==> config.mk <==
export PLATFORM = asap7
export DESIGN_NAME = ahb_arbiter
export DESIGN_NICKNAME = d
export VERILOG_FILES = /design/src/rtl/ahb_arb_pkg.sv /design/src/rtl/ahb_rr_picker.sv /design/src/rtl/ahb_arbiter.sv
export SDC_FILE = /design/constraint.sdc
export NUM_CORES = 1
export LEC_CHECK = 0
export BUFFER_PORTS_ARGS = -buffer_cell BUFx2_ASAP7_75t_R
export CORE_UTILIZATION = 53
export CORNER = TC
export CTS_CLUSTER_DIAMETER = 10
export CTS_CLUSTER_SIZE = 28
export DETAILED_ROUTE_END_ITERATION = 12
export PLACE_DENSITY = 0.87
export SLEW_MARGIN = 20
export SYNTH_ARGS = -nofsm -noshare
export SYNTH_HDL_FRONTEND = slang
export SYNTH_SLANG_ARGS = --single-unit
==> constraint.sdc <==
# times in ps, capacitances in fF
create_clock -name clk -period 280 [get_ports clk]
set_input_delay 56 -clock clk [delete_from_list [all_inputs] [get_ports clk]]
set_output_delay 56 -clock clk [all_outputs]
set_load 0.5 [all_outputs]
==> src/rtl/ahb_arb_pkg.sv <==
// Shared AHB code points, arbiter state encoding and burst-length decoding
// for the round-robin AHB arbiter.
package ahb_arb_pkg;

    localparam logic [1:0] TRANS_IDLE   = 2'b00;
    localparam logic [1:0] TRANS_BUSY   = 2'b01;
    localparam logic [1:0] TRANS_NONSEQ = 2'b10;
    localparam logic [1:0] TRANS_SEQ    = 2'b11;

    localparam logic [2:0] BURST_SINGLE = 3'b000;
    localparam logic [2:0] BURST_INCR   = 3'b001;
    localparam logic [2:0] BURST_WRAP4  = 3'b010;
    localparam logic [2:0] BURST_INCR4  = 3'b011;
    localparam logic [2:0] BURST_WRAP8  = 3'b100;
    localparam logic [2:0] BURST_INCR8  = 3'b101;
    localparam logic [2:0] BURST_WRAP16 = 3'b110;
    localparam logic [2:0] BURST_INCR16 = 3'b111;

    localparam logic [1:0] RESP_OKAY  = 2'b00;
    localparam logic [1:0] RESP_ERROR = 2'b01;
    localparam logic [1:0] RESP_RETRY = 2'b10;
    localparam logic [1:0] RESP_SPLIT = 2'b11;

    typedef enum logic [1:0] {
        ST_PARK,
        ST_GRANT,
        ST_BURST,
        ST_LOCKED
    } arb_state_e;

    typedef struct packed {
        logic [3:0] load;
        logic       isUndef;
    } burst_info_t;

    // Beat counter load is burst length minus one; INCR has no known length.
    function automatic burst_info_t burst_beats(input logic [2:0] hburst);
        burst_info_t info;
        info.load    = 4'd0;
        info.isUndef = 1'b0;
        case (hburst)
            BURST_INCR:                 info.isUndef = 1'b1;
            BURST_WRAP4,  BURST_INCR4:  info.load    = 4'd3;
            BURST_WRAP8,  BURST_INCR8:  info.load    = 4'd7;
            BURST_WRAP16, BURST_INCR16: info.load    = 4'd15;
            default:                    info.load    = 4'd0;
        endcase
        return info;
    endfunction

endpackage

==> src/rtl/ahb_rr_picker.sv <==
// Combinational round-robin search: first eligible master after last_i,
// wrapping, with last_i itself considered last.
module ahb_rr_picker #(
    parameter int NUM_MST = 4,
    parameter int MST_W   = 2
) (
    input  logic [NUM_MST-1:0] req_i,
    input  logic [NUM_MST-1:0] mask_i,
    input  logic [MST_W-1:0]   last_i,
    output logic [MST_W-1:0]   next_o,
    output logic               found_o
);

    logic [MST_W-1:0] cand;

    always_comb begin
        next_o  = '0;
        found_o = 1'b0;
        cand    = '0;
        for (int i = 1; i <= NUM_MST; i++) begin
            cand = MST_W'((int'(last_i) + i) % NUM_MST);
            if (!found_o && req_i[cand] && !mask_i[cand]) begin
                next_o  = cand;
                found_o = 1'b1;
            end
        end
    end

endmodule

==> src/rtl/ahb_arbiter.sv <==
// Round-robin AHB arbiter: grants, address-phase HMASTER/HMASTLOCK, burst
// tracking, locked transfers and SPLIT masking released through HSPLIT.
module ahb_arbiter #(
    parameter int NUM_MST = 4,
    parameter int MST_W   = 2,
    parameter int DEF_MST = 0
) (
    input  logic               clk,
    input  logic               rst,
    input  logic [NUM_MST-1:0] mst_hbusreq,
    input  logic [NUM_MST-1:0] mst_hlock,
    input  logic [1:0]         ahbm_HTRANS,
    input  logic [2:0]         ahbm_HBURST,
    input  logic               ahbs_HREADY,
    input  logic [1:0]         ahbs_HRESP,
    input  logic [15:0]        ahbs_arb_HSPLIT,
    output logic [NUM_MST-1:0] arb_HGRANT,
    output logic [3:0]         arb_ahbs_HMASTER,
    output logic               arb_ahbs_HMASTLOCK
);
    import ahb_arb_pkg::*;

    localparam logic [MST_W-1:0] DEF_IDX = MST_W'(DEF_MST);

    arb_state_e         state_q, state_d;
    logic [MST_W-1:0]   owner_q, owner_d, hmaster_q, hmaster_d, pickIdx;
    logic               hmastlock_q, hmastlock_d, forceArb_q, forceArb_d;
    logic               undef_q, undef_d, pickFound;
    logic [3:0]         beatCnt_q, beatCnt_d;
    logic [NUM_MST-1:0] splitMask_q, splitMask_d, splitSet, splitClr;
    logic [15:0]        unusedHsplit;
    burst_info_t        burst;
    logic isIdle, isNonseq, isSeq, ownerReq, ownerLock;
    logic lastBeat, undefDone, arbPoint;

    assign burst        = burst_beats(ahbm_HBURST);
    assign isIdle       = (ahbm_HTRANS == TRANS_IDLE);
    assign isNonseq     = (ahbm_HTRANS == TRANS_NONSEQ);
    assign isSeq        = (ahbm_HTRANS == TRANS_SEQ);
    assign ownerReq     = mst_hbusreq[owner_q];
    assign ownerLock    = mst_hlock[owner_q];
    assign unusedHsplit = ahbs_arb_HSPLIT;
    assign splitClr     = ahbs_arb_HSPLIT[NUM_MST-1:0];
    assign splitSet     = (!ahbs_HREADY && ahbs_HRESP == RESP_SPLIT)
                          ? (NUM_MST'(1) << hmaster_q) : '0;

    assign lastBeat  = (isSeq && beatCnt_q == 4'd1 && !undef_q)
                     || (isNonseq && burst.load == 4'd0 && !burst.isUndef);
    assign undefDone = undef_q && (state_q == ST_BURST) && !ownerReq;

    // A locked owner is only released by an IDLE with hlock dropped; a
    // SPLIT/RETRY forces hand-over on the second response cycle regardless.
    assign arbPoint = (forceArb_q && ahbs_HREADY)
                    || (ahbs_HREADY && state_q != ST_LOCKED && (isIdle || lastBeat || undefDone))
                    || (ahbs_HREADY && state_q == ST_LOCKED && isIdle && !ownerLock);

    ahb_rr_picker #(
        .NUM_MST (NUM_MST),
        .MST_W   (MST_W)
    ) u_picker (
        .req_i   (mst_hbusreq),
        .mask_i  (splitMask_q),
        .last_i  (owner_q),
        .next_o  (pickIdx),
        .found_o (pickFound)
    );

    always_comb begin
        state_d     = state_q;
        owner_d     = owner_q;
        hmaster_d   = hmaster_q;
        hmastlock_d = hmastlock_q;
        beatCnt_d   = beatCnt_q;
        undef_d     = undef_q;
        forceArb_d  = !ahbs_HREADY && (ahbs_HRESP == RESP_RETRY || ahbs_HRESP == RESP_SPLIT);
        // Set beats clear so a release racing a new SPLIT cannot lose it.
        splitMask_d = (splitMask_q & ~splitClr) | splitSet;

        if (ahbs_HREADY) begin
            hmaster_d   = owner_q;
            hmastlock_d = ownerLock;
            if (isNonseq) begin
                beatCnt_d = burst.load;
                undef_d   = burst.isUndef;
            end else if (isSeq && beatCnt_q != 4'd0) begin
                beatCnt_d = beatCnt_q - 4'd1;
            end
        end

        if (arbPoint) begin
            if (pickFound) begin
                owner_d = pickIdx;
                state_d = mst_hlock[pickIdx] ? ST_LOCKED : ST_GRANT;
            end else begin
                owner_d = DEF_IDX;
                state_d = ST_PARK;
            end
        end else begin
            case (state_q)
                ST_PARK, ST_GRANT: begin
                    if (state_q == ST_GRANT && ownerLock)
                        state_d = ST_LOCKED;
                    else if (ahbs_HREADY && isNonseq && (burst.load != 4'd0 || burst.isUndef))
                        state_d = ST_BURST;
                end
                ST_BURST:  if (ownerLock) state_d = ST_LOCKED;
                default:   state_d = state_q;
            endcase
        end
    end

    always_ff @(posedge clk) begin
        if (rst) begin
            state_q     <= ST_PARK;
            owner_q     <= DEF_IDX;
            hmaster_q   <= DEF_IDX;
            hmastlock_q <= 1'b0;
            beatCnt_q   <= 4'd0;
            undef_q     <= 1'b0;
            forceArb_q  <= 1'b0;
            splitMask_q <= '0;
        end else begin
            state_q     <= state_d;
            owner_q     <= owner_d;
            hmaster_q   <= hmaster_d;
            hmastlock_q <= hmastlock_d;
            beatCnt_q   <= beatCnt_d;
            undef_q     <= undef_d;
            forceArb_q  <= forceArb_d;
            splitMask_q <= splitMask_d;
        end
    end

    assign arb_HGRANT         = NUM_MST'(1) << owner_q;
    assign arb_ahbs_HMASTER   = 4'(hmaster_q);
    assign arb_ahbs_HMASTLOCK = hmastlock_q;

endmodule

==> After elaboration in Yosys (flattened, before gate mapping) <==
Index checks and enable logic that the tools add are counted.
{ "word_totals": {"in_bits": 34, "wordCells": 143, "regBits": 17} }
{ "op_classes": {"muxes": 43, "n_reduce_logical": 58, "shift": 2, "order_cmp": 6, "addsub": 5, "n_eq_ne": 18, "bitwise": 3} }
{ "ops": {"columns": ["cell", "count"], "rows": [
  ["logical AND 1 bit", 25],
  ["binary-select mux 1 bit (select 2 bit)", 11],
  ["2-to-1 mux 2 bit", 11],
  ["< comparator 2 x 3 -> 1 bit, second input constant", 6],
  ["2-to-1 mux 1 bit", 16],
  ["equality test 2 bit, second input constant", 6],
  ["equality test 3 bit, second input constant", 4],
  ["logical NOT 1 bit", 12],
  ["2-to-1 mux 4 bit", 3],
  ["case mux 4 bit (3 select lines)", 1],
  ["nonzero test 4 bit", 2],
  ["OR reduction 2 bit", 4],
  ["left shift 1 x 2 -> 4 bit, first input constant", 2],
  ["logical OR 1 bit", 7],
  ["equality test 3 x 2 -> 1 bit, second input constant", 2],
  ["adder 2 x 1 -> 2 bit, second input constant", 2],
  ["adder 2 bit, second input constant", 2],
  ["bitwise AND 4 bit", 1],
  ["equality test 4 x 1 -> 1 bit, second input constant", 1],
  ["logical NOT 2 bit", 2],
  ["logical NOT 4 bit", 1],
  ["!= test 4 bit, second input constant", 1],
  ["NOT 4 bit", 1],
  ["OR 4 bit", 1],
  ["other kinds (10)", 11]
]} }

==> Depth between registers and ports, before layout <==
Gate-level depths: netlist of the first run.
{ "logic_depth": {"word_depth": 23, "ltp_mapped": 8, "depth_no_buf": 6} }

==> By module <==
From an unflattened synthesis of the first run, not the netlist that was laid out.
{ "hier_totals": {"hier_cells": 173, "hier_area_um2": 19.464} }
{ "by_module_without_submodules": {"columns": ["module", "cells_per_inst", "seq_area_each_um2", "n_inst", "area_each_um2"], "rows": [
  ["ahb_arbiter", 151, 4.957, 1, 17.525],
  ["ahb_rr_picker", 22, 0.000, 1, 1.939]
]} }

==> Least setup slack after synthesis of the first run <==
Ideal clock, no wire load.
{ "synth_path": {"path_kind": "register to register", "startpoint": "register owner_q[1]", "endpoint": "register state_q[0]", "arrival_ps": 246.2, "path_slack_ps": 13.6, "setup_time_ps": 20.2, "path_buffers": 1, "stages_incl_launch_ff": 8, "t_required_ps": 259.8, "path_cell_list": "DFFHQNx1 BUFx6f INVx4 OA211x2 OR4x1 AOI21x1 AO211x2 OA211x2"} }
{ "synth_between": {"elab_chain_cells": 20} }
{ "synth_lines": {"columns": ["item", "line_no", "rtl"], "rows": [
  ["start, declared", "ahb_arbiter.sv:26", "logic [MST_W-1:0] owner_q, owner_d, hmaster_q, hmaster_d, pickIdx;"],
  ["start signal, assigned", "ahb_arbiter.sv:124", "owner_q <= owner_d;"],
  ["adder 2 x 1 -> 2 bit", "ahb_rr_picker.sv:21", "cand = MST_W'((int'(last_i) + i) % NUM_MST);"],
  ["binary-select mux 1 bit (select 2 bit)", "ahb_rr_picker.sv:22", "if (!found_o && req_i[cand] && !mask_i[cand]) begin"],
  ["2-to-1 mux 1 bit (not written as such)", "ahb_rr_picker.sv:22", null],
  ["logical NOT 1 bit", "ahb_rr_picker.sv:22", null],
  ["logical AND 1 bit", "ahb_rr_picker.sv:22", null],
  ["2-to-1 mux 1 bit", "ahb_rr_picker.sv:22", null],
  ["logical NOT 1 bit", "ahb_rr_picker.sv:22", null],
  ["logical AND 1 bit (2 in a row)", "ahb_rr_picker.sv:22", null],
  ["2-to-1 mux 1 bit", "ahb_rr_picker.sv:22", null],
  ["logical NOT 1 bit", "ahb_rr_picker.sv:22", null],
  ["logical AND 1 bit (2 in a row)", "ahb_rr_picker.sv:22", null],
  ["2-to-1 mux 1 bit", "ahb_rr_picker.sv:22", null],
  ["logical NOT 1 bit", "ahb_rr_picker.sv:22", null],
  ["logical AND 1 bit (2 in a row)", "ahb_rr_picker.sv:22", null],
  ["2-to-1 mux 1 bit", "ahb_rr_picker.sv:22", null],
  ["2-to-1 mux 2 bit", "ahb_arbiter.sv:91", "if (pickFound) begin"],
  ["2-to-1 mux 2 bit", "ahb_arbiter.sv:90", "if (arbPoint) begin"],
  ["end signal, assigned", "ahb_arbiter.sv:123", "state_q <= state_d;"],
  ["end, declared", "ahb_arbiter.sv:25", "arb_state_e state_q, state_d;"]
]} }
Parallel ways exist; a longest one is shown, timed or not. The select of a mux whose other input is x is not followed.
A chain may end at the register's enable or synchronous reset.

==> Worst setup path after layout of the first run <==
{ "layout_path": {"startpoint": "register owner_q[0]", "endpoint": "register state_q[0]"} }
Same word-level chain as after synthesis.

==> flow_metrics.py, run 1 <==
metrics = {
    "cts": {
        "h-tree-depth": 1,
        "cts-root-buf": "BUFx2",
        "clk_latency_ps": 45,
        "clkTransAtPathRegs_ps": 32,
        "cts_sinks": 17,
        "cts_made_buffers": 3,
        "cts_hold_buffers": 0,
        "cts_buffer_depth": 2,
        "cts_tree": "done",
    },
    "place": {
        "io_buffers": 28,
        "dpl.cell_count": 229,
        "pre_cts_slack_ps": 1.365,
        "placed_cell_area_um2": 22.37,
        "place_congestion": 0.5343,
        "dp_hpwl_um": 308.4,
    },
    "layout": {
        "nFillCells": 168,
        "multi_input_area_um2": 12.15,
        "diodes": 0,
        "seq_area_um2": 4.957,
        "utilization_pct": 69.13,
        "finalNetCount": 230,
        "drive_gt1_share_pct": 45.13,
        "area_delta_synth_final_pct": 22.09,
        "design_area_um2": 23.28,
        "instances_no_fill": 237,
    },
    "global_route": {
        "grt_pass1_vias": 1568,
        "overflow": 0,
        "grtUsageTotal_pct": 7.355,
        "grt_max_degree": 15,
        "grt_pass1_wl_um": 638,
    },
    "detailed_routing": {
        "via_per_inst": 6.637,
        "vias": 1573,
        "dr.pass1.iters": 3,
        "drc": 0,
        "m2_length_um": 124,
        "wl_per_cell_um": 1.599,
        "m4_length_um": 38,
        "ant_nets": 0,
        "wl_um": 379,
        "wl_m3_um": 195,
        "dr.first_iter.drc_count": 53,
    },
    "die": {
        "die_h_um": 7.998,
        "ioPinCount": 43,
        "chipWidth_um": 7.998,
        "num_rows": 21,
        "dieArea_um2": 63.97,
        "initial_utilization_pct": 56.62,
        "core_area_um2": 33.68,
    },
    "synthesis": {
        "ys_seq_elements": 17,
        "synthTopCellsByCount": "21 x INVx1, 17 x DFFHQNx1, 13 x AND2x2, 13 x NAND2x1, 12 x OA211x2",
        "synth_top_area_share_pct": 25.99,
        "yosysMostFrequentCell": "INVx1",
        "yosysUniqueCellTypes": 30,
        "avgSynthCellArea_um2": 0.1215,
        "ys_top_cells_by_area": "DFFHQNx1 26%, OA211x2 7.3%, AO211x2 6.1%, AOI21x1 6.1%, AND2x2 6.0%",
        "synthFlopType": "DFFHQNx1",
        "yosysSeqAreaShare_pct": 25.99,
        "synth_cells": 157,
        "async_flop_share_pct": 0,
        "yosys.area.top_type": "DFFHQNx1",
        "synth_area_um2": 19.07,
        "yosys_warnings": 1,
    },
    "power": {
        "peakVddDrop_v": 0.002363,
        "p_int_mw": 0.1385,
        "power_density_nw_per_um2": 8611,
        "netSwitchingPower_mw": 0.06203,
        "power.static_leakage_nw": 20.09,
        "seqPwrFrac_pct": 41.1,
        "p_clk_share_pct": 24.9,
        "switching_share_pct": 30.94,
        "p_comb_share_pct": 34.0,
    },
    "run_status": {
        "outcome": "finished with violations",
        "violations": "setup timing",
    },
    "setup_path": {
        "worst-path-buf-inv": 2,
        "critPathMaxFanout": 6,
        "worstPathCellList": "BUFx6f > BUFx6f > NAND2x1 > OA211x2 > OA211x2 > OAI22x1 > AO211x2 > OA211x2",
        "cp_top_family": "compound AO/OA/AOI/OAI gates",
        "start_kind": "flop",
        "critical_path_required_ps": 314,
        "arrival_ps": 316,
        "crit_type": "reg2reg",
        "critical_path.slowest_cell": "DFFHQNx1",
        "path_common_cell": "OA211x2",
        "max_stage_delay_ps": 59,
        "critPathCaptureType": "flop",
    },
    "timing": {
        "rsz0062_at_grt": "true",
        "worstMarginPinSlew_ps": 83.57,
        "slew_viol_final": 0,
        "min_period_ps": 282.6,
        "setup_violations": 1,
        "slew_headroom_pct": 73.89,
        "fmax_mhz": 3539,
        "skew_ps": 3.586,
        "fin_ws_ps": -2.573,
        "finalCritPeriodShare_pct": 100.9,
        "hold_viol": 0,
    },
    "worst_hold_path": {
        "hold_class": "in2reg",
    },
    "run": {
        "maxCapViolCount": 0,
    },
}
## cells by family (layout without fill, tap and decap cells)
family	after synthesis	after routing	synth area share (%)
AO/OA/AOI/OAI	59	59	39.76
AND/OR/NAND/NOR	50	50	23.93
buffers and inverters	30	67	10.09
flip-flops	17	17	25.99
other	1	2	0.2294
## registers in the layout (all words and copies together), names as in the netlist
| name | count |
|---|---|
| beatCnt_q | 4 |
| splitMask_q | 4 |
| hmaster_q | 2 |
| owner_q | 2 |
| state_q | 2 |
| arb_ahbs_HMASTLOCK | 1 |
| forceArb_q | 1 |
| undef_q | 1 |
## layout by cell type (no fill, tap or decap), types with 3 or more instances in the layout
cell type,count
NAND2x1,13
INVx1,21
BUFx2,31
AO221x1,3
BUFx3,8
AND2x2,13
BUFx6f,4
DFFHQNx1,17
AO21x1,7
AOI21x1,10
OAI22x1,4
AO32x1,3
OR3x1,5
NOR2x1,8
OA21x2,8
OA211x2,12
OR4x1,3
AO211x2,5
## power by group through the flow
stage / clock network [mW] / registers (mW) / logic [mW]
2_1_floorplan: 0 / 0.0848 / 0.0512
3_3_place_gp: 0 / 0.0853 / 0.0630
3_5_place_dp: 0 / 0.0855 / 0.0644
4_1_cts: 0.0498 / 0.0824 / 0.0645
5_1_grt: 0.0517 / 0.0828 / 0.0710
6_report: 0.0499 / 0.0825 / 0.0681
## worst register-to-register path, delay by kind of cell (launching register included)
family	cells	stage delay [ps]
AOI/OAI and AO/OA	5	163
and+or+nand+nor	1	7
buffers and inverters	2	42
DFF	1	59
## per-layer routing
layer	vias to the layer above	global-route usage, %	share of wire (%)
M1	634	-	-
M2	821	14.46	33
M3	98	16.23	51
M4	20	2.514	10
M5	0	2.436	5.3
M6	0	0	0
M7	-	0	0
## layout make-up
class	count	area share (%)
tie cells	2	0.3757
flip-flops and latches	17	21.29
multi-input cells	109	52.16
inverters	22	4.321
repair buffers	41	14.78
clock buffers	4	1.816
well taps	42	5.260
## stage by stage
step / hold WS (ps) / power [mW] / TNS, ps
3_5_place_dp: 61.82 / 0.1499 / 0
4_1_cts: 23.15 / 0.1968 / 0
6_report: 23.46 / 0.2005 / -2.573
3_3_place_gp: 57.31 / 0.1483 / 0
2_1_floorplan: 50.71 / 0.1360 / 0
5_1_grt: 23.11 / 0.2055 / -22.51
## final timing paths
kind	from	endpoint	slack, ps	depth (start not counted)
max	owner_q[0]	state_q[0]	-3	8
min	rst	undef_q	23	2
max reg2reg	owner_q[0]	state_q[0]	-3	8
min reg2reg	hmaster_q[0]	hmaster_q[0]	61	1
## repair_timing
item / 4_1_cts / 5_1_grt
setup endpoints to repair: 0 / 4
gates resized for setup: 0 / 3
setup buffers: 0 / 4
Power figures use the tool's default switching activity.
==> inputs of run 2 (changes only) <==
Settings changed: CELL_PAD_IN_SITES_DETAIL_PLACEMENT set to 1, CELL_PAD_IN_SITES_GLOBAL_PLACEMENT set to 2, CORE_UTILIZATION 53 to 32, PLACE_DENSITY 0.87 to 0.85.
==> run 2 against run 1 <==
Compared with the run above:
- the flow now finishes without violations
- power decreased by 1.5%
- cell count increased by 5.1%
- non-clock buffer count decreased by 2
- combinational power decreased by 5.0%
- fmax increased by 1.4%
- flip-flop and latch count unchanged
- critical path depth decreased by 2
- final area increased by 0.25%
- clock skew increased by 1.4 ps
- via count decreased by 1.1%
- largest cell class unchanged
- highest routed layer unchanged
==> flow_metrics.py, run 2 (synthesis results as in run 1) <==
metrics = {
    "place": {
        "place_congestion": 0.5266,
        "pre_cts_slack_ps": 0.7508,
        "dp_hpwl_um": 327.4,
        "io_buffers": 28,
        "dpl.cell_count": 245,
    },
    "power": {
        "power.static_leakage_nw": 19.29,
        "peakVddDrop_v": 0.002585,
        "power_mw": 0.1975,
        "power_density_nw_per_um2": 8460,
    },
    "detailed_routing": {
        "dr.first_iter.drc_count": 21,
        "wl_um": 398,
        "vias": 1555,
        "wl_per_cell_um": 1.598,
        "via_per_inst": 6.245,
        "m2_length_um": 162,
        "drc": 0,
        "m4_length_um": 20,
        "dr.pass1.iters": 4,
        "wl_m3_um": 196,
        "ant_nets": 0,
    },
    "die": {
        "dieArea_um2": 94.46,
        "initial_utilization_pct": 32.90,
        "ioPinCount": 43,
        "chipWidth_um": 9.719,
        "num_rows": 28,
        "die_h_um": 9.719,
        "core_area_um2": 57.97,
    },
    "timing": {
        "slew_headroom_pct": 73.42,
        "hold_viol": 0,
        "timing.hold.ws_ps": 24.80,
        "tns_ps": 0,
        "rsz0062_at_grt": "true",
        "slew_viol_final": 0,
        "setup_violations": 0,
        "skew_ps": 4.976,
        "min_period_ps": 278.7,
        "fmax_mhz": 3588,
        "worstMarginPinSlew_ps": 85.06,
        "finalCritPeriodShare_pct": 99.54,
        "fin_ws_ps": 1.278,
    },
    "layout": {
        "largestRegisters": "beatCnt_q (4), splitMask_q (4)",
        "nFillCells": 401,
        "seq_area_um2": 4.957,
        "finalNetCount": 228,
        "drive_gt1_share_pct": 44.56,
        "mostFrequentLayoutCells": "31 x BUFx2, 21 x INVx1, 17 x DFFHQNx1",
        "instances_no_fill": 249,
        "area_delta_synth_final_pct": 22.40,
        "final_common_cell": "BUFx2",
        "multi_input_area_um2": 12.15,
        "diodes": 0,
    },
    "cts": {
        "cts_tree": "done",
        "cts_made_buffers": 3,
        "cts_buffer_depth": 2,
        "clkTransAtPathRegs_ps": 34,
        "postCtsSetupRepairBufs": 0,
        "h-tree-depth": 1,
        "clk_latency_ps": 46,
        "cts-root-buf": "BUFx2",
        "cts_hold_buffers": 0,
        "cts_sinks": 17,
    },
    "run": {
        "maxCapViolCount": 0,
    },
    "setup_path": {
        "critical_path.slowest_cell": "DFFHQNx1",
        "critPathMaxFanout": 5,
        "path_common_cell": "OA211x2",
        "worstPathCellList": "BUFx3 > OA211x2 > OA211x2 > OAI22x1 > AO211x2 > OA211x2",
        "critPathCaptureType": "flop",
        "critical_path_required_ps": 313,
        "arrival_ps": 312,
        "crit_type": "reg2reg",
        "start_kind": "flop",
        "max_stage_delay_ps": 73,
        "r2r_setup_slack_ps": 1,
    },
    "worst_hold_path": {
        "hold_class": "in2reg",
    },
    "global_route": {
        "overflow": 0,
        "grt_pass1_vias": 1543,
        "grt_max_degree": 14,
        "grtUsageTotal_pct": 5.378,
        "grt_pass1_wl_um": 682,
    },
    "run_status": {
        "outcome": "finished clean",
    },
}
[run 2: critical path: cells and delay by family (launching register included)]
| kind | cells | cell delay (ps) |
|---|---|---|
| compound gates | 5 | 162 |
| buf+inv | 1 | 30 |
| flops | 1 | 73 |
[run 2: repair_timing]
action,in CTS,in global routing
pin swaps,2,5
endpoints found under the setup margin,2,4
gates resized for setup,0,1
[run 2: path summary, 6_finish.rpt]
| check | startpoint | to | depth (start not counted) |
|---|---|---|---|
| worst max-delay path | owner_q[1] | state_q[0] | 6 |
| worst min-delay path | rst | splitMask_q[2] | 2 |
| worst max register to register | owner_q[1] | state_q[0] | 6 |
| worst min register to register | hmaster_q[0] | hmaster_q[0] | 1 |
[run 2: layer usage]
metal	up-vias	GRT usage, %	part of all wire (%)
M5	0	2.287	4.8
M6	0	0	0
M2	842	11.66	41
M3	61	10.84	49
M7	-	0	0
M1	630	-	-
M4	22	1.223	5.0
[run 2: final cells by class]
type | instances | area share, %
flip-flops and latches | 17 | 21.24
clock buffers | 4 | 1.811
well taps | 56 | 6.996
repair buffers | 39 | 13.24
tie cells | 2 | 0.3748
inverters | 22 | 4.310
multi-input cells | 109 | 52.03
[run 2: where the power goes]
part           total (mW)  switching, mW  internal, mW
sequential         0.0828        0.00553        0.0773
combinational      0.0647         0.0316        0.0331
clock              0.0500         0.0240        0.0260
total               0.197         0.0611         0.136
[run 2: stage by stage]
step | instance area (µm²) | util (%)
6_report | 23.34 | 40.27
5_1_grt | 23.34 | 40.27
4_1_cts | 23.31 | 40.22
3_5_place_dp | 22.89 | 39.49
3_3_place_gp | 22.89 | 39.49
2_1_floorplan | 19.11 | -
==> inputs of run 3 (changes only) <==
Settings changed: CELL_PAD_IN_SITES_DETAIL_PLACEMENT 1 to 0, CELL_PAD_IN_SITES_GLOBAL_PLACEMENT 2 to 1, CORE_ASPECT_RATIO set to 0.7, CORE_UTILIZATION 32 to 40, PLACE_DENSITY 0.85 to 0.86.
==> run 3 against run 2 <==
Compared with the run above:
- clock power is 42% higher
- critical endpoint is now owner_q[0]
- non-clock buffer count is 2 lower
- count of clock-buffer cells in the layout stayed put
- critical path type unchanged
- clock skew is 0.51 ps lower
- fmax is 1.6% higher
- final area is 1.6% lower
- critical path depth is 1 higher
- register-to-register slack better by 4 ps
- largest cell class unchanged
==> flow_metrics.py, run 3 (synthesis results as in run 1) <==
metrics = {
    "detailed_routing": {
        "dr.first_iter.drc_count": 47,
        "vias": 1570,
        "drc": 0,
        "dr.pass1.iters": 3,
        "via_per_inst": 6.738,
        "wl_per_cell_um": 1.597,
        "wl_um": 372,
        "ant_nets": 0,
    },
    "global_route": {
        "overflow": 0,
        "grt_max_degree": 14,
        "grtUsageTotal_pct": 6.287,
        "grt_pass1_vias": 1486,
        "grt_pass1_wl_um": 652,
    },
    "timing": {
        "worstMarginPinSlew_ps": 84.71,
        "hold_viol": 0,
        "setup_violations": 0,
        "tns_ps": 0,
        "slew_headroom_pct": 73.53,
        "fmax_mhz": 3646,
        "slew_viol_final": 0,
        "finalCritPeriodShare_pct": 97.96,
        "skew_ps": 4.462,
        "min_period_ps": 274.3,
        "rsz0062_at_grt": "false",
        "fin_ws_ps": 5.700,
    },
    "cts": {
        "clk_latency_ps": 46,
        "cts_sinks": 17,
        "clkTransAtPathRegs_ps": 33,
        "cts_buffer_depth": 2,
        "cts_tree": "done",
        "h-tree-depth": 1,
        "cts-root-buf": "BUFx2",
        "cts_made_buffers": 3,
    },
    "place": {
        "io_buffers": 28,
        "placed_cell_area_um2": 22.31,
        "dp_hpwl_um": 308.5,
        "place_congestion": 0.5111,
        "pre_cts_slack_ps": -1.141,
    },
    "setup_path": {
        "crit_type": "reg2reg",
        "critical_path_required_ps": 317,
        "critPathCaptureType": "flop",
        "critPathMaxFanout": 12,
        "max_stage_delay_ps": 58,
        "arrival_ps": 311,
        "critical_path.slowest_cell": "DFFHQNx1",
        "setup.worst_path.start": "owner_q[0]",
        "path_common_cell": "OA211x2",
        "worstPathCellList": "BUFx6f > NAND2x1 > OA211x2 > OR4x1 > AOI21x1 > AO211x2 > OA211x2",
        "r2r_start": "owner_q[0]",
        "start_kind": "flop",
    },
    "power": {
        "peakVddDrop_v": 0.002484,
        "power_density_nw_per_um2": 9476,
        "power.static_leakage_nw": 19.38,
    },
    "layout": {
        "utilization_pct": 49.37,
        "largestRegisters": "beatCnt_q (4), splitMask_q (4)",
        "mostFrequentLayoutCells": "31 x BUFx2, 21 x INVx1, 16 x DFFHQNx1",
        "diodes": 0,
        "area_delta_synth_final_pct": 20.49,
        "design_area_um2": 22.98,
        "finalNetCount": 226,
        "drive_gt1_share_pct": 44.50,
        "final_common_cell": "BUFx2",
    },
    "die": {
        "ioPinCount": 43,
        "die_h_um": 7.776,
        "num_rows": 21,
        "chipWidth_um": 10.25,
        "dieArea_um2": 79.72,
        "core_area_um2": 46.54,
        "initial_utilization_pct": 40.98,
    },
    "worst_hold_path": {
        "min_from": "rst",
        "hold_class": "in2reg",
    },
    "run": {
        "maxCapViolCount": 0,
    },
    "run_status": {
        "outcome": "finished clean",
    },
}
run 3: area by class of cell:
type / count / area (µm²)
Clock buffer: 4 / 0.6561
Multi-Input combinational cell: 109 / 12.15
Inverter: 22 / 1.006
Fill cell: 246 / 23.56
Tap cell: 42 / 1.225
Sequential cell: 17 / 4.972
Timing Repair Buffer: 37 / 2.887
Tie cell: 2 / 0.08748
run 3: path summary, 6_finish.rpt:
path | to | slack, ps | cells past startpoint
worst max-delay path | owner_q[0] | 6 | 7
worst min register to register | hmaster_q[0] | 58 | 1
worst max register to register | owner_q[0] | 6 | 7
worst min-delay path | undef_q | 21 | 2
run 3: routing by layer:
layer	global-route usage, %	wire length (µm)	vias up
M7	0	0	-
M6	0	0	0
M5	1.764	20	0
M4	2.576	34	25
M3	12.12	175	103
M2	14.27	142	816
M1	-	-	626
run 3: what timing repair did:
action | 4_1_cts | 5_1_grt
setup buffers | 0 | 0
hold buffers | 0 | 0
resized for setup | 0 | 1
endpoints found under the setup margin | 0 | 4
run 3: through the flow:
stage	power [mW]	cells	hold slack, ps
after global placement	0.1484	229	57.82
final	0.2177	233	21.08
after floorplan	0.1360	158	50.71
after global routing	0.2242	233	18.23
after detailed placement	0.1495	229	58.94
after CTS	0.2187	233	19.42
run 3: worst max-delay path, delay by kind of cell (launching register included):
| family | cells | cell delay (ps) |
|---|---|---|
| buffers and inverters | 1 | 25 |
| DFF | 1 | 58 |
| AOI/OAI and AO/OA | 4 | 128 |
| and+or+nand+nor | 2 | 52 |
run 3: power breakdown:
part           internal (mW)  switching (mW)  total (mW)  leakage [nW]
registers             0.0774         0.00560      0.0830          3.84
logic                 0.0324          0.0314      0.0638          14.6
clock network         0.0464          0.0245      0.0710         0.921
total                  0.156          0.0616       0.218          19.4
